<file path="src/rtl/decoder_pkg.sv">
// Shared widths, FSM state type and decode helpers for the 5-to-32 strobe decoder.
// DECODER_THERMO_EN adds the thermometer helper.
package decoder_pkg;

    localparam int IDX_W = 5;
    localparam int N_OUT = 32;

    typedef enum logic {
        IDLE = 1'b0,
        HOLD = 1'b1
    } state_t;

    function automatic logic [N_OUT-1:0] onehot(input logic [IDX_W-1:0] idx);
        return N_OUT'(1) << idx;
    endfunction

`ifdef DECODER_THERMO_EN
    // Bits 0..idx set; idx=31 yields all ones.
    function automatic logic [N_OUT-1:0] thermo(input logic [IDX_W-1:0] idx);
        return {N_OUT{1'b1}} >> (N_OUT - 1 - int'(idx));
    endfunction
`endif

endpackage

</file>
<file path="src/rtl/dec_5_32_comb.sv">
// Index to one-hot (or thermometer with DECODER_THERMO_EN) decode.
// Purely combinational, zero latency; no flow control.
// Every 5-bit index is legal, so there is no error output.
module dec_5_32_comb
    import decoder_pkg::*;
(
    input  logic [IDX_W-1:0] idx,
`ifdef DECODER_THERMO_EN
    input  logic             thermo_sel,
`endif
    output logic [N_OUT-1:0] dec
);

    always_comb begin
        dec = onehot(idx);
`ifdef DECODER_THERMO_EN
        if (thermo_sel) begin
            dec = thermo(idx);
        end
`endif
    end

endmodule

</file>
<file path="src/rtl/decoder_5_32_strobe.sv">
// Registered 5-to-32 strobe decoder; holds each accepted code on out for HOLD_CYCLES cycles.
// Latency: out updates one cycle after accept; back-to-back codes leave no zero gap.
// Backpressure: in_ready only when idle or in the last hold cycle; en=0 blocks and aborts. Option: DECODER_THERMO_EN.
module decoder_5_32_strobe
    import decoder_pkg::*;
#(
    parameter int HOLD_CYCLES = 4,
    parameter int CNT_W       = 8
) (
    input  logic             clk,
    input  logic             rst,
    input  logic             en,
    input  logic             in_valid,
    output logic             in_ready,
    input  logic [IDX_W-1:0] in,
`ifdef DECODER_THERMO_EN
    input  logic             thermo,
`endif
    output logic [N_OUT-1:0] out,
    output logic             out_valid,
    output logic             busy
);

    localparam logic [CNT_W-1:0] HOLD_M1 = CNT_W'(HOLD_CYCLES - 1);

    state_t             state_q, state_d;
    logic [CNT_W-1:0]   cnt_q, cnt_d;
    logic [N_OUT-1:0]   out_d;
    logic               out_valid_d;
    logic [N_OUT-1:0]   dec_word;
    logic               accept;

    dec_5_32_comb u_dec (
        .idx        (in),
`ifdef DECODER_THERMO_EN
        .thermo_sel (thermo),
`endif
        .dec        (dec_word)
    );

    // cnt==0 marks the last hold cycle, where a new code may chain in without a gap.
    assign in_ready = en && ((state_q == IDLE) || (cnt_q == '0));
    assign accept   = in_valid && in_ready;
    assign busy     = (state_q == HOLD);

    always_comb begin
        state_d     = state_q;
        cnt_d       = cnt_q;
        out_d       = out;
        out_valid_d = out_valid;
        if (!en) begin
            state_d     = IDLE;
            cnt_d       = '0;
            out_d       = '0;
            out_valid_d = 1'b0;
        end else if (accept) begin
            state_d     = HOLD;
            cnt_d       = HOLD_M1;
            out_d       = dec_word;
            out_valid_d = 1'b1;
        end else if (state_q == HOLD) begin
            if (cnt_q != '0) begin
                cnt_d = cnt_q - CNT_W'(1);
            end else begin
                state_d     = IDLE;
                out_d       = '0;
                out_valid_d = 1'b0;
            end
        end
    end

    always_ff @(posedge clk or posedge rst) begin
        if (rst) begin
            state_q   <= IDLE;
            cnt_q     <= '0;
            out       <= '0;
            out_valid <= 1'b0;
        end else begin
            state_q   <= state_d;
            cnt_q     <= cnt_d;
            out       <= out_d;
            out_valid <= out_valid_d;
        end
    end

endmodule

</file>
<file path="config.mk">
export PLATFORM = asap7
export DESIGN_NAME = decoder_5_32_strobe
export DESIGN_NICKNAME = d
export VERILOG_FILES = /design/src/rtl/decoder_pkg.sv /design/src/rtl/dec_5_32_comb.sv /design/src/rtl/decoder_5_32_strobe.sv
export SDC_FILE = /design/constraint.sdc
export NUM_CORES = 1
export LEC_CHECK = 0
export BUFFER_PORTS_ARGS = -buffer_cell BUFx3_ASAP7_75t_R
export CAP_MARGIN = 40
export CORE_MARGIN = 2
export CORE_UTILIZATION = 55
export CORNER = BC
export CTS_CLUSTER_DIAMETER = 25
export DETAILED_ROUTE_END_ITERATION = 8
export PLACE_DENSITY_LB_ADDON = 0.15
export SLEW_MARGIN = 40
export SYNTH_ARGS = -nofsm -noshare
export SYNTH_HDL_FRONTEND = slang
export SYNTH_HIERARCHICAL = 1
export SYNTH_MINIMUM_KEEP_SIZE = 0
export SYNTH_SLANG_ARGS = --single-unit
</file>
<file path="constraint.sdc">
# times in ps, capacitances in fF
create_clock -name clk -period 330 [get_ports clk]
set_clock_uncertainty 5 [all_clocks]
set_input_delay 82.5 -clock clk [delete_from_list [all_inputs] [get_ports clk]]
set_output_delay 82.5 -clock clk [all_outputs]
set_load 2 [all_outputs]
</file>
==> reports/qor.txt, run 1 <==
port bufs: 43
Synth top area share: 46.6%
DRT iter0 DRCs: 173
crit end category: output pin
Num CTS Buffers: 5
mapped cell area: 34.2 um^2
antenna fix cells: 0
area grow syn2layout: 16.2%
H-tree depth: 2
drt total wl: 673 um
crit path time final: 301 ps
Initial Util: 58.1%
Fillers: 325
Total Routing Usage GR: 5.98%
Worst slew margin: 70.0%
iteration count of the initial detailed-routing pass: 4
Site Rows: 28
Main synth FF type: DFFASRHQNx1
Hold WS: 41.7 ps
maximum VDD drop: 0.00229 V
Setup crit start kind: register
Static Leakage: 18.7 nW
yosys warns: 33
top-count cell post-synth: INVx1
Yosys cell types: 36
CTS tree: done
Synth area leader: DFFASRHQNx1
CTS Hold Buffers Added: 0
Die ar.: 141 um^2
Die H: 11.9 um
FFs w/ async S/R, synth: 100%
Top Ports: 44
CORE AREA: 58.8 um^2
ratio of cells with drive above 1 in the final layout: 31.3%
Final Hold Viols: 0
Reg clk slew, reported paths: 26 ps
fin. max-slew vios: 0
multi-input logic area: 13.3 um^2
ANT nets after route: 0
setup bufs post-CTS: 0
synth top area cells: DFFASRHQNx1 (47%), AO32x1 (12%), INVx1 (5.8%), AND5x2 (4.3%), BUFx6f (4.3%)
total area of sequential cells: 15.9 um^2
syn avg cell area: 0.154 um^2
vias per std cell: 6.98
largest net degree at the start of global routing: 43
routability cong.: 0.611
Max Cap Viol: 0
Crit Path Class: register to output pin
Clock Sinks: 42
final net count: 302
global route overflow: 0
RSZ-0062 raised after global routing: no
final critical-path share of the clock period: 91.1%
vias in the first global route: 2,165
first-pass GRT wire length: 1110 um
class of the worst hold path: register to register
Arr. time, crit path: 213 ps
DRC: 0
clock tree buffer depth: 2
synthesized netlist cell count: 222
Commonest cells post-synth: INVx1 (45), DFFASRHQNx1 (42), AO32x1 (35)
Max FO, Critical Path: 34
Fin Setup TNS: 0 ps
post-cts repair resize count: 0
Vias: 2,444
outcome: complete, no violations
Pwr per Cell Area: 8310 mW/mm^2
insertion delay to the later sink of the worst-skew pair: 39 ps
HPWL after DPL: 467 um
worst-margin pin slew: 96.0 ps
Synth Register Bits: 42
# setup viols final: 0
drt wl/cell: 1.92 um
fmax: 3320 MHz
Seq/Total Area, Yosys: 46.6%
WP data required: 243 ps
clk root buf: BUFx2
Die Wd: 11.9 um
registers in the layout (all words and copies together), names as in the netlist:
name / flops
out: 32
cnt_q: 8
busy: 1
out_valid: 1
kinds of logic (layout without fill, tap and decap cells):
| family | count (synthesis) | after routing | synth area share [%] |
|---|---|---|---|
| other | 1 | 42 | 0.128 |
| xor gates and xnor gates | 2 | 2 | 0.939 |
| buffers and inverters | 71 | 102 | 14.4 |
| DFF | 42 | 42 | 46.6 |
| AOI/OAI and AO/OA | 49 | 49 | 17.1 |
| and+or+nand+nor | 57 | 57 | 20.8 |
final cells by class:
type / count / share of cell area (%)
Timing Repair Buffer: 44 / 9.70
Inverter: 50 / 5.88
Multi-Input combinational cell: 108 / 33.4
Clock buffer: 8 / 2.13
Tie cell: 42 / 4.63
Tap cell: 56 / 4.11
Sequential cell: 42 / 40.1
stage by stage:
| step | setup WS, ps | utilization, % | instances | total power [W] | instance area, um^2 |
|---|---|---|---|---|---|
| floorplan | 99.9 | - | 263 | 0.000212 | 36.0 |
| global placement | 78.9 | 66.1 | 342 | 0.000214 | 38.8 |
| detailed placement | 76.6 | 66.1 | 342 | 0.000214 | 38.8 |
| CTS | 30.5 | 67.5 | 350 | 0.000331 | 39.7 |
| global route | 21.4 | 67.5 | 350 | 0.000343 | 39.7 |
| finish | 29.2 | 67.5 | 350 | 0.000330 | 39.7 |
worst max-delay path: stages (launching register included):
cell,delay [ps]
DFFASRHQNx1,57
AND4x2,39
AO21x2,22
AND2x4,29
BUFx3,21
layer usage:
layer / track usage, % / share of wire [%] / wire [um] / vias to the layer above
M6: 0 / 0 / 0 / 0
M5: 1.65 / 3.6 / 24 / 0
M1: - / - / - / 912
M4: 3.16 / 14 / 97 / 23
M2: 14.0 / 36 / 241 / 1308
M7: 0 / 0 / 0 / -
M3: 10.7 / 46 / 309 / 201
report_power, final:
| group | switching [W] | internal (W) | total (W) | leakage [nW] |
|---|---|---|---|---|
| logic | 0.0000535 | 0.0000320 | 0.0000855 | 13.8 |
| clock network | 0.0000602 | 0.0000585 | 0.000119 | 0.641 |
| registers | 0.00000769 | 0.000118 | 0.000126 | 4.25 |
| total | 0.000121 | 0.000209 | 0.000330 | 18.7 |
final timing paths:
check                      depth (start not counted)  slack (ps)                 start              endpoint
setup / recovery                                   4          29  cnt_q[0]$_DFFE_PP0P_              in_ready
hold / removal                                     2          42   out[26]$_DFFE_PP0P_   out[26]$_DFFE_PP0P_
setup reg to reg                                   4         127  cnt_q[0]$_DFFE_PP0P_   out[21]$_DFFE_PP0P_
hold reg to reg                                    2          42   out[26]$_DFFE_PP0P_   out[26]$_DFFE_PP0P_
max in group asynchronous                          3         231                   rst  cnt_q[0]$_DFFE_PP0P_
min in group asynchronous                          3          62                   rst    out[2]$_DFFE_PP0P_
cell usage in the layout, fill, tap and decap left out, types with 2 or more instances in the layout:
master	netlist	final
DFFASRHQNx1	42	42
AND3x1	6	6
INVx3	2	2
OA211x2	4	4
AND5x2	5	5
OA21x2	2	2
TIEHIx1	1	42
NAND2x1	3	3
AO32x1	35	35
BUFx3	1	44
XNOR2x2	2	2
AND5x1	8	8
INVx2	2	2
OR3x4	2	2
AND4x2	9	9
AND2x2	6	6
AND4x1	10	10
NAND3x1	2	2
AOI21x1	2	2
AO21x1	2	2
INVx1	45	45
BUFx2	6	6
Note: power is estimated with default switching activity, not from simulation.
==> run 2: changes to the inputs <==
--- a/config.mk
+++ b/config.mk
@@ -7,8 +7,10 @@
 export LEC_CHECK = 0
 export BUFFER_PORTS_ARGS = -buffer_cell BUFx3_ASAP7_75t_R
 export CAP_MARGIN = 40
+export CELL_PAD_IN_SITES_DETAIL_PLACEMENT = 0
+export CELL_PAD_IN_SITES_GLOBAL_PLACEMENT = 1
 export CORE_MARGIN = 2
-export CORE_UTILIZATION = 55
+export CORE_UTILIZATION = 49
 export CORNER = BC
 export CTS_CLUSTER_DIAMETER = 25
 export DETAILED_ROUTE_END_ITERATION = 8
==> constraint.sdc (replaced) <==
# times in ps, capacitances in fF
create_clock -name clk -period 330 [get_ports clk]
set_clock_uncertainty 5 [all_clocks]
set_input_delay 66 -clock clk [delete_from_list [all_inputs] [get_ports clk]]
set_output_delay 66 -clock clk [all_outputs]
set_load 2 [all_outputs]
==> reports/qor.txt, run 2 (synthesis results as in run 1) <==
CTS Hold Buffers Added: 0 (unchanged)
crit end category: output pin (unchanged)
ANT nets after route: 0 (unchanged)
Max Cap Viol: 0 (unchanged)
Fillers: 372 (was 325)
Top Registers: out (32), cnt_q (8) (unchanged)
Total Routing Usage GR: 5.77% (was 5.98%)
Finished Layout Cells: 354 (was 350)
Top Ports: 44 (unchanged)
Crit. Startpoint: cnt_q[0]$_DFFE_PP0P_ (unchanged)
Initial Util: 51.0% (was 58.1%)
WP data required: 259 ps (was 243 ps)
total area of sequential cells: 15.9 um^2 (unchanged)
setup bufs post-CTS: 0 (unchanged)
Static Leakage: 18.7 nW (about the same)
final critical-path share of the clock period: 86.8% (was 91.1%)
commonest non-fill, non-tap cell in the layout: INVx1 (unchanged)
Sw Ratio: 37.8% (was 36.8%)
Hold Path Depth: 2 (unchanged)
sequential power share: 37.8% (was 38.1%)
HPWL after DPL: 491 um (was 467 um)
drt total wl: 716 um (was 673 um)
reg-to-reg critical path startpoint: cnt_q[0]$_DFFE_PP0P_ (unchanged)
iteration count of the initial detailed-routing pass: 2 (was 4)
DRT iter0 DRCs: 178 (was 173)
# setup viols final: 0 (unchanged)
final net count: 302 (unchanged)
Clock Sinks: 42 (unchanged)
internal power: 0.000207 W (was 0.000209 W)
Comb pwr share: 25.8% (was 25.9%)
Final Core Density: 59.5% (was 67.5%)
ratio of cells with drive above 1 in the final layout: 31.3% (unchanged)
fin. max-slew vios: 0 (unchanged)
Vias: 2,422 (was 2,444)
Worst slew margin: 68.3% (was 70.0%)
Top reg by flops: out (unchanged)
FF-to-FF path depth: 4 (unchanged)
clock tree buffer depth: 2 (unchanged)
insertion delay to the later sink of the worst-skew pair: 40 ps (was 39 ps)
drt wl/cell: 2.02 um (was 1.92 um)
crit path time final: 287 ps (was 301 ps)
CORE AREA: 66.9 um^2 (was 58.8 um^2)
class of the worst hold path: primary input to register (was register to register)
CP Capture Point: in_ready (unchanged)
r2r setup slk: 124 ps (was 127 ps)
Place WS: 93.4 ps (was 76.6 ps)
Reg clk slew, reported paths: 28 ps (was 26 ps)
Setup crit start kind: register (unchanged)
area grow syn2layout: 16.6% (was 16.2%)
Largest register FFs: 32 (unchanged)
vias per std cell: 6.84 (was 6.98)
port bufs: 43 (unchanged)
DRC: 0 (unchanged)
Cells after DPL: 346 (was 342)
H-tree depth: 2 (unchanged)
part of the power in the clock network: 36.4% (was 36.0%)
post-cts repair resize count: 0 (unchanged)
Crit Path Class: register to output pin (unchanged)
routability cong.: 0.555 (was 0.611)
Final Hold Viols: 0 (unchanged)
Hold WS: 40.0 ps (was 41.7 ps)
worst-margin pin slew: 102 ps (was 96.0 ps)
Pwr per Cell Area: 8350 mW/mm^2 (was 8310 mW/mm^2)
Num CTS Buffers: 5 (unchanged)
RSZ-0062 raised after global routing: no (unchanged)
most frequent cells in the layout: INVx1 (45), BUFx3 (44), DFFASRHQNx1 (42), TIEHIx1 (42), AO32x1 (35) (unchanged)
Site Rows: 30 (was 28)
maximum VDD drop: 0.00317 V (was 0.00229 V)
Fin Setup TNS: 0 ps (unchanged)
Die H: 12.3 um (was 11.9 um)
Arr. time, crit path: 216 ps (was 213 ps)
antenna fix cells: 0 (unchanged)
switching power: 0.000126 W (was 0.000121 W)
vias in the first global route: 2,240 (was 2,165)
largest net degree at the start of global routing: 43 (unchanged)
global route overflow: 0 (unchanged)
Max FO, Critical Path: 34 (unchanged)
outcome: complete, no violations (unchanged)
clk root buf: BUFx2 (unchanged)
fmax: 3490 MHz (was 3320 MHz)
first-pass GRT wire length: 1150 um (was 1110 um)
multi-input logic area: 13.3 um^2 (unchanged)
final worst slack: 43.5 ps (was 29.2 ps)
Die ar.: 152 um^2 (was 141 um^2)
CTS tree: done (unchanged)
reg2reg end: out[13]$_DFFE_PP0P_ (was out[21]$_DFFE_PP0P_)
Die Wd: 12.3 um (was 11.9 um)
## run 2: metal layers
| metal | GRT usage [%] | wire length [um] | vias up |
|---|---|---|---|
| M7 | 0 | 0 | - |
| M6 | 0 | 0 | 0 |
| M5 | 1.56 | 25 | 0 |
| M4 | 2.45 | 89 | 25 |
| M3 | 10.9 | 341 | 161 |
| M2 | 13.3 | 260 | 1324 |
| M1 | - | - | 912 |
## run 2: power groups by stage
stage / registers (W) / logic [W] / clock network, W
3_3_place_gp: 0.000129 / 0.0000851 / 0
6_report: 0.000126 / 0.0000858 / 0.000121
2_1_floorplan: 0.000128 / 0.0000849 / 0
4_1_cts: 0.000126 / 0.0000854 / 0.000122
5_1_grt: 0.000126 / 0.0000901 / 0.000128
3_5_place_dp: 0.000129 / 0.0000853 / 0
## run 2: how the worst min path moves through the flow
| stage | startpoint | end | slack (ps) |
|---|---|---|---|
| finish | en | busy$_DFF_PP0_ | 40 |
| global route | en | busy$_DFF_PP0_ | 39 |
| CTS | en | busy$_DFF_PP0_ | 38 |
| detailed placement | out[12]$_DFFE_PP0P_ | out[12]$_DFFE_PP0P_ | 42 |
| global placement | out[26]$_DFFE_PP0P_ | out[26]$_DFFE_PP0P_ | 42 |
| floorplan | cnt_q[7]$_DFFE_PP0P_ | cnt_q[7]$_DFFE_PP0P_ | 40 |
## run 2: stage by stage
step | area, um^2 | power, W
2_1_floorplan | 36.0 | 0.000212
3_3_place_gp | 39.0 | 0.000214
3_5_place_dp | 39.0 | 0.000215
4_1_cts | 39.8 | 0.000333
5_1_grt | 39.8 | 0.000345
6_report | 39.8 | 0.000332
## run 2: cell type report
cell class | count | area share (%)
clock buffer | 7 | 1.94
tap | 60 | 4.39
tie | 42 | 4.61
sequential | 42 | 40.0
clock inverter | 1 | 0.220
timing repair buffer | 44 | 9.67
inverter | 50 | 5.86
multi-input combinational | 108 | 33.3
## run 2: worst max-delay path, cell delays in order (launching register included)
cell and delay [ps]:
DFFASRHQNx1 58, AND4x2 39, AO21x2 22, AND2x4 28, BUFx3 21
==> run 3: changes to the inputs <==
--- a/config.mk
+++ b/config.mk
@@ -5,12 +5,13 @@
 export SDC_FILE = /design/constraint.sdc
 export NUM_CORES = 1
 export LEC_CHECK = 0
+export ABC_AREA = 1
 export BUFFER_PORTS_ARGS = -buffer_cell BUFx3_ASAP7_75t_R
 export CAP_MARGIN = 40
 export CELL_PAD_IN_SITES_DETAIL_PLACEMENT = 0
 export CELL_PAD_IN_SITES_GLOBAL_PLACEMENT = 1
 export CORE_MARGIN = 2
-export CORE_UTILIZATION = 49
+export CORE_UTILIZATION = 52
 export CORNER = BC
 export CTS_CLUSTER_DIAMETER = 25
 export DETAILED_ROUTE_END_ITERATION = 8
==> reports/qor.txt, run 3 <==
CP Depth: 5 (was 4)
Comb pwr share: 33.5% (was 25.8%)
r2r setup slk: 78 ps (was 124 ps)
CTS Hold Buffers Added: 0 (unchanged)
WP data required: 259 ps (about the same)
synth top area cells: DFFASRHQNx1 (37%), NAND3x1 (13%), OAI21x1 (11%), NOR3x1 (9.3%), BUFx12f (4.9%) (was DFFASRHQNx1 (47%), AO32x1 (12%), INVx1 (5.8%), AND5x2 (4.3%), BUFx6f (4.3%))
switching power: 0.000161 W (was 0.000126 W)
final critical-path share of the clock period: 79.1% (was 86.8%)
Reg clk slew, reported paths: 29 ps (was 28 ps)
H-tree depth: 2 (unchanged)
Arr. time, crit path: 190 ps (was 216 ps)
Crit Path Class: register to output pin (unchanged)
FF-to-FF path depth: 8 (was 4)
drt total wl: 723 um (was 716 um)
Largest register FFs: 32 (unchanged)
Synth area leader: DFFASRHQNx1 (unchanged)
yosys warns: 33 (unchanged)
mapped cell area: 43.2 um^2 (was 34.2 um^2)
Hold Path Depth: 2 (unchanged)
outcome: complete, no violations (unchanged)
Clock Sinks: 42 (unchanged)
post-cts repair resize count: 0 (unchanged)
Vias: 2,499 (was 2,422)
drt wl/cell: 1.77 um (was 2.02 um)
iteration count of the initial detailed-routing pass: 2 (unchanged)
crit end category: output pin (unchanged)
largest net degree at the start of global routing: 43 (unchanged)
final worst slack: 69.0 ps (was 43.5 ps)
Pwr per Cell Area: 7720 mW/mm^2 (was 8350 mW/mm^2)
port bufs: 43 (unchanged)
worst-margin pin slew: 142 ps (was 102 ps)
internal power: 0.000215 W (was 0.000207 W)
clock tree buffer depth: 2 (unchanged)
Main synth FF type: DFFASRHQNx1 (unchanged)
Die ar.: 172 um^2 (was 152 um^2)
commonest non-fill, non-tap cell in the layout: BUFx3 (was INVx1)
most frequent cells in the layout: BUFx3 (46), INVx1 (45), DFFASRHQNx1 (42), TIEHIx1 (42), OAI21x1 (39) (was INVx1 (45), BUFx3 (44), DFFASRHQNx1 (42), TIEHIx1 (42), AO32x1 (35))
ratio of cells with drive above 1 in the final layout: 26.9% (was 31.3%)
Tot Pwr: 0.000376 W (was 0.000332 W)
clk root buf: BUFx2 (unchanged)
Top reg by flops: out (unchanged)
class of the worst hold path: primary input to register (unchanged)
antenna fix cells: 0 (unchanged)
part of the power in the clock network: 32.4% (was 36.4%)
# setup viols final: 0 (unchanged)
routability cong.: 0.560 (was 0.555)
CP Buf/Inv Count: 1 (unchanged)
vias per std cell: 6.13 (was 6.84)
RSZ-0062 raised after global routing: no (unchanged)
first-pass GRT wire length: 1200 um (was 1150 um)
Slowest-stage cell, CP: DFFASRHQNx1 (unchanged)
synthesized netlist cell count: 266 (was 222)
Sw Ratio: 42.9% (was 37.8%)
insertion delay to the later sink of the worst-skew pair: 40 ps (about the same)
Synth top area share: 36.8% (was 46.6%)
ANT nets after route: 0 (unchanged)
Top Ports: 44 (unchanged)
kind of cell adding the most delay to the critical path: flip-flops (was simple AND/OR/NAND/NOR gates)
Total Routing Usage GR: 5.16% (was 5.77%)
Die H: 13.1 um (was 12.3 um)
final net count: 350 (was 302)
top-count cell post-synth: INVx1 (unchanged)
Top Registers: out (32), cnt_q (8) (unchanged)
HPWL after DPL: 535 um (was 491 um)
Hold WS: 30.1 ps (was 40.0 ps)
Commonest cells post-synth: INVx1 (45), DFFASRHQNx1 (42), OAI21x1 (39) (was INVx1 (45), DFFASRHQNx1 (42), AO32x1 (35))
CORE AREA: 80.4 um^2 (was 66.9 um^2)
DRC: 0 (unchanged)
Synth Register Bits: 42 (unchanged)
Setup crit start kind: register (unchanged)
fmax: 3830 MHz (was 3490 MHz)
CP cell instances: NAND2x2 -> NOR2x2 -> NAND2x1 -> AOI21x1 -> BUFx3 (was AND4x2 -> AO21x2 -> AND2x4 -> BUFx3)
fin. max-slew vios: 0 (unchanged)
crit path time final: 261 ps (was 287 ps)
Num CTS Buffers: 5 (unchanged)
area grow syn2layout: 12.5% (was 16.6%)
Fin Setup TNS: 0 ps (unchanged)
Seq/Total Area, Yosys: 36.8% (was 46.6%)
Site Rows: 33 (was 30)
vias in the first global route: 2,302 (was 2,240)
Die Wd: 13.1 um (was 12.3 um)
DRT iter0 DRCs: 53 (was 178)
sequential power share: 34.1% (was 37.8%)
Initial Util: 53.8% (was 51.0%)
Critical Path Max Stage Delay: 62 ps (was 58 ps)
Place WS: 88.5 ps (was 93.4 ps)
Worst slew margin: 55.5% (was 68.3%)
Max Cap Viol: 0 (unchanged)
setup bufs post-CTS: 0 (unchanged)
Max FO, Critical Path: 5 (was 34)
Static Leakage: 22.8 nW (was 18.7 nW)
Final Hold Viols: 0 (unchanged)
CTS tree: done (unchanged)
FFs w/ async S/R, synth: 100% (unchanged)
syn avg cell area: 0.163 um^2 (was 0.154 um^2)
Yosys cell types: 30 (was 36)
maximum VDD drop: 0.00250 V (was 0.00317 V)
global route overflow: 0 (unchanged)
==> run 3: power by group through the flow <==
stage	clock network, W	registers [W]	logic, W
finish	0.000122	0.000128	0.000126
global route	0.000130	0.000129	0.000132
CTS	0.000124	0.000128	0.000123
detailed placement	0	0.000132	0.000123
global placement	0	0.000132	0.000123
floorplan	0	0.000131	0.000128
==> run 3: kinds of logic after synthesis <==
group	count (synthesis)	synth area share [%]
buffers and inverters	72	14.1
and+or+nand+nor	99	34.5
AOI/OAI and AO/OA	48	13.0
other	1	0.101
DFF	42	36.8
xor gates and xnor gates	4	1.48
==> run 3: path summary, 6_finish.rpt <==
kind	start	end
max in group asynchronous	rst	out[16]$_DFFE_PP0P_
max	cnt_q[0]$_DFFE_PP0P_	in_ready
min reg2reg	out[11]$_DFFE_PP0P_	out[11]$_DFFE_PP0P_
max reg2reg	cnt_q[0]$_DFFE_PP0P_	out[16]$_DFFE_PP0P_
min	en	busy$_DFF_PP0_
min in group asynchronous	rst	out[29]$_DFFE_PP0P_
==> run 3: metal layers <==
| metal | global-route usage (%) | wire, um |
|---|---|---|
| M6 | 0 | 0 |
| M2 | 12.0 | 295 |
| M7 | 0 | 0 |
| M5 | 1.34 | 21 |
| M3 | 10.1 | 361 |
| M4 | 1.64 | 43 |
==> run 3: layout make-up <==
class                      instances  area, um^2
sequential                        42        15.9
tie                               42        1.84
inverter                          52        2.61
timing repair buffer              47        4.34
clock buffer                       7       0.773
clock inverter                     1      0.0875
tap                               66        1.92
fill                             443        31.7
multi-input combinational        151        21.2
==> run 3: through the flow <==
stage / area [um^2] / cells / utilization (%)
2_1_floorplan: 45.0 / 307 / -
3_3_place_gp: 47.5 / 399 / 59.1
3_5_place_dp: 47.5 / 399 / 59.1
4_1_cts: 48.3 / 407 / 60.2
5_1_grt: 48.7 / 408 / 60.6
6_report: 48.7 / 408 / 60.6
==> run 3: worst register-to-register path, stage delays in order (launching register included) <==
cell and delay, ps:
DFFASRHQNx1 62, NAND2x2 20, NOR2x2 14, NAND2x1 18, AOI21x1 16, BUFx3 36, BUFx16f 36, NAND3x1 27
OAI21x1 12
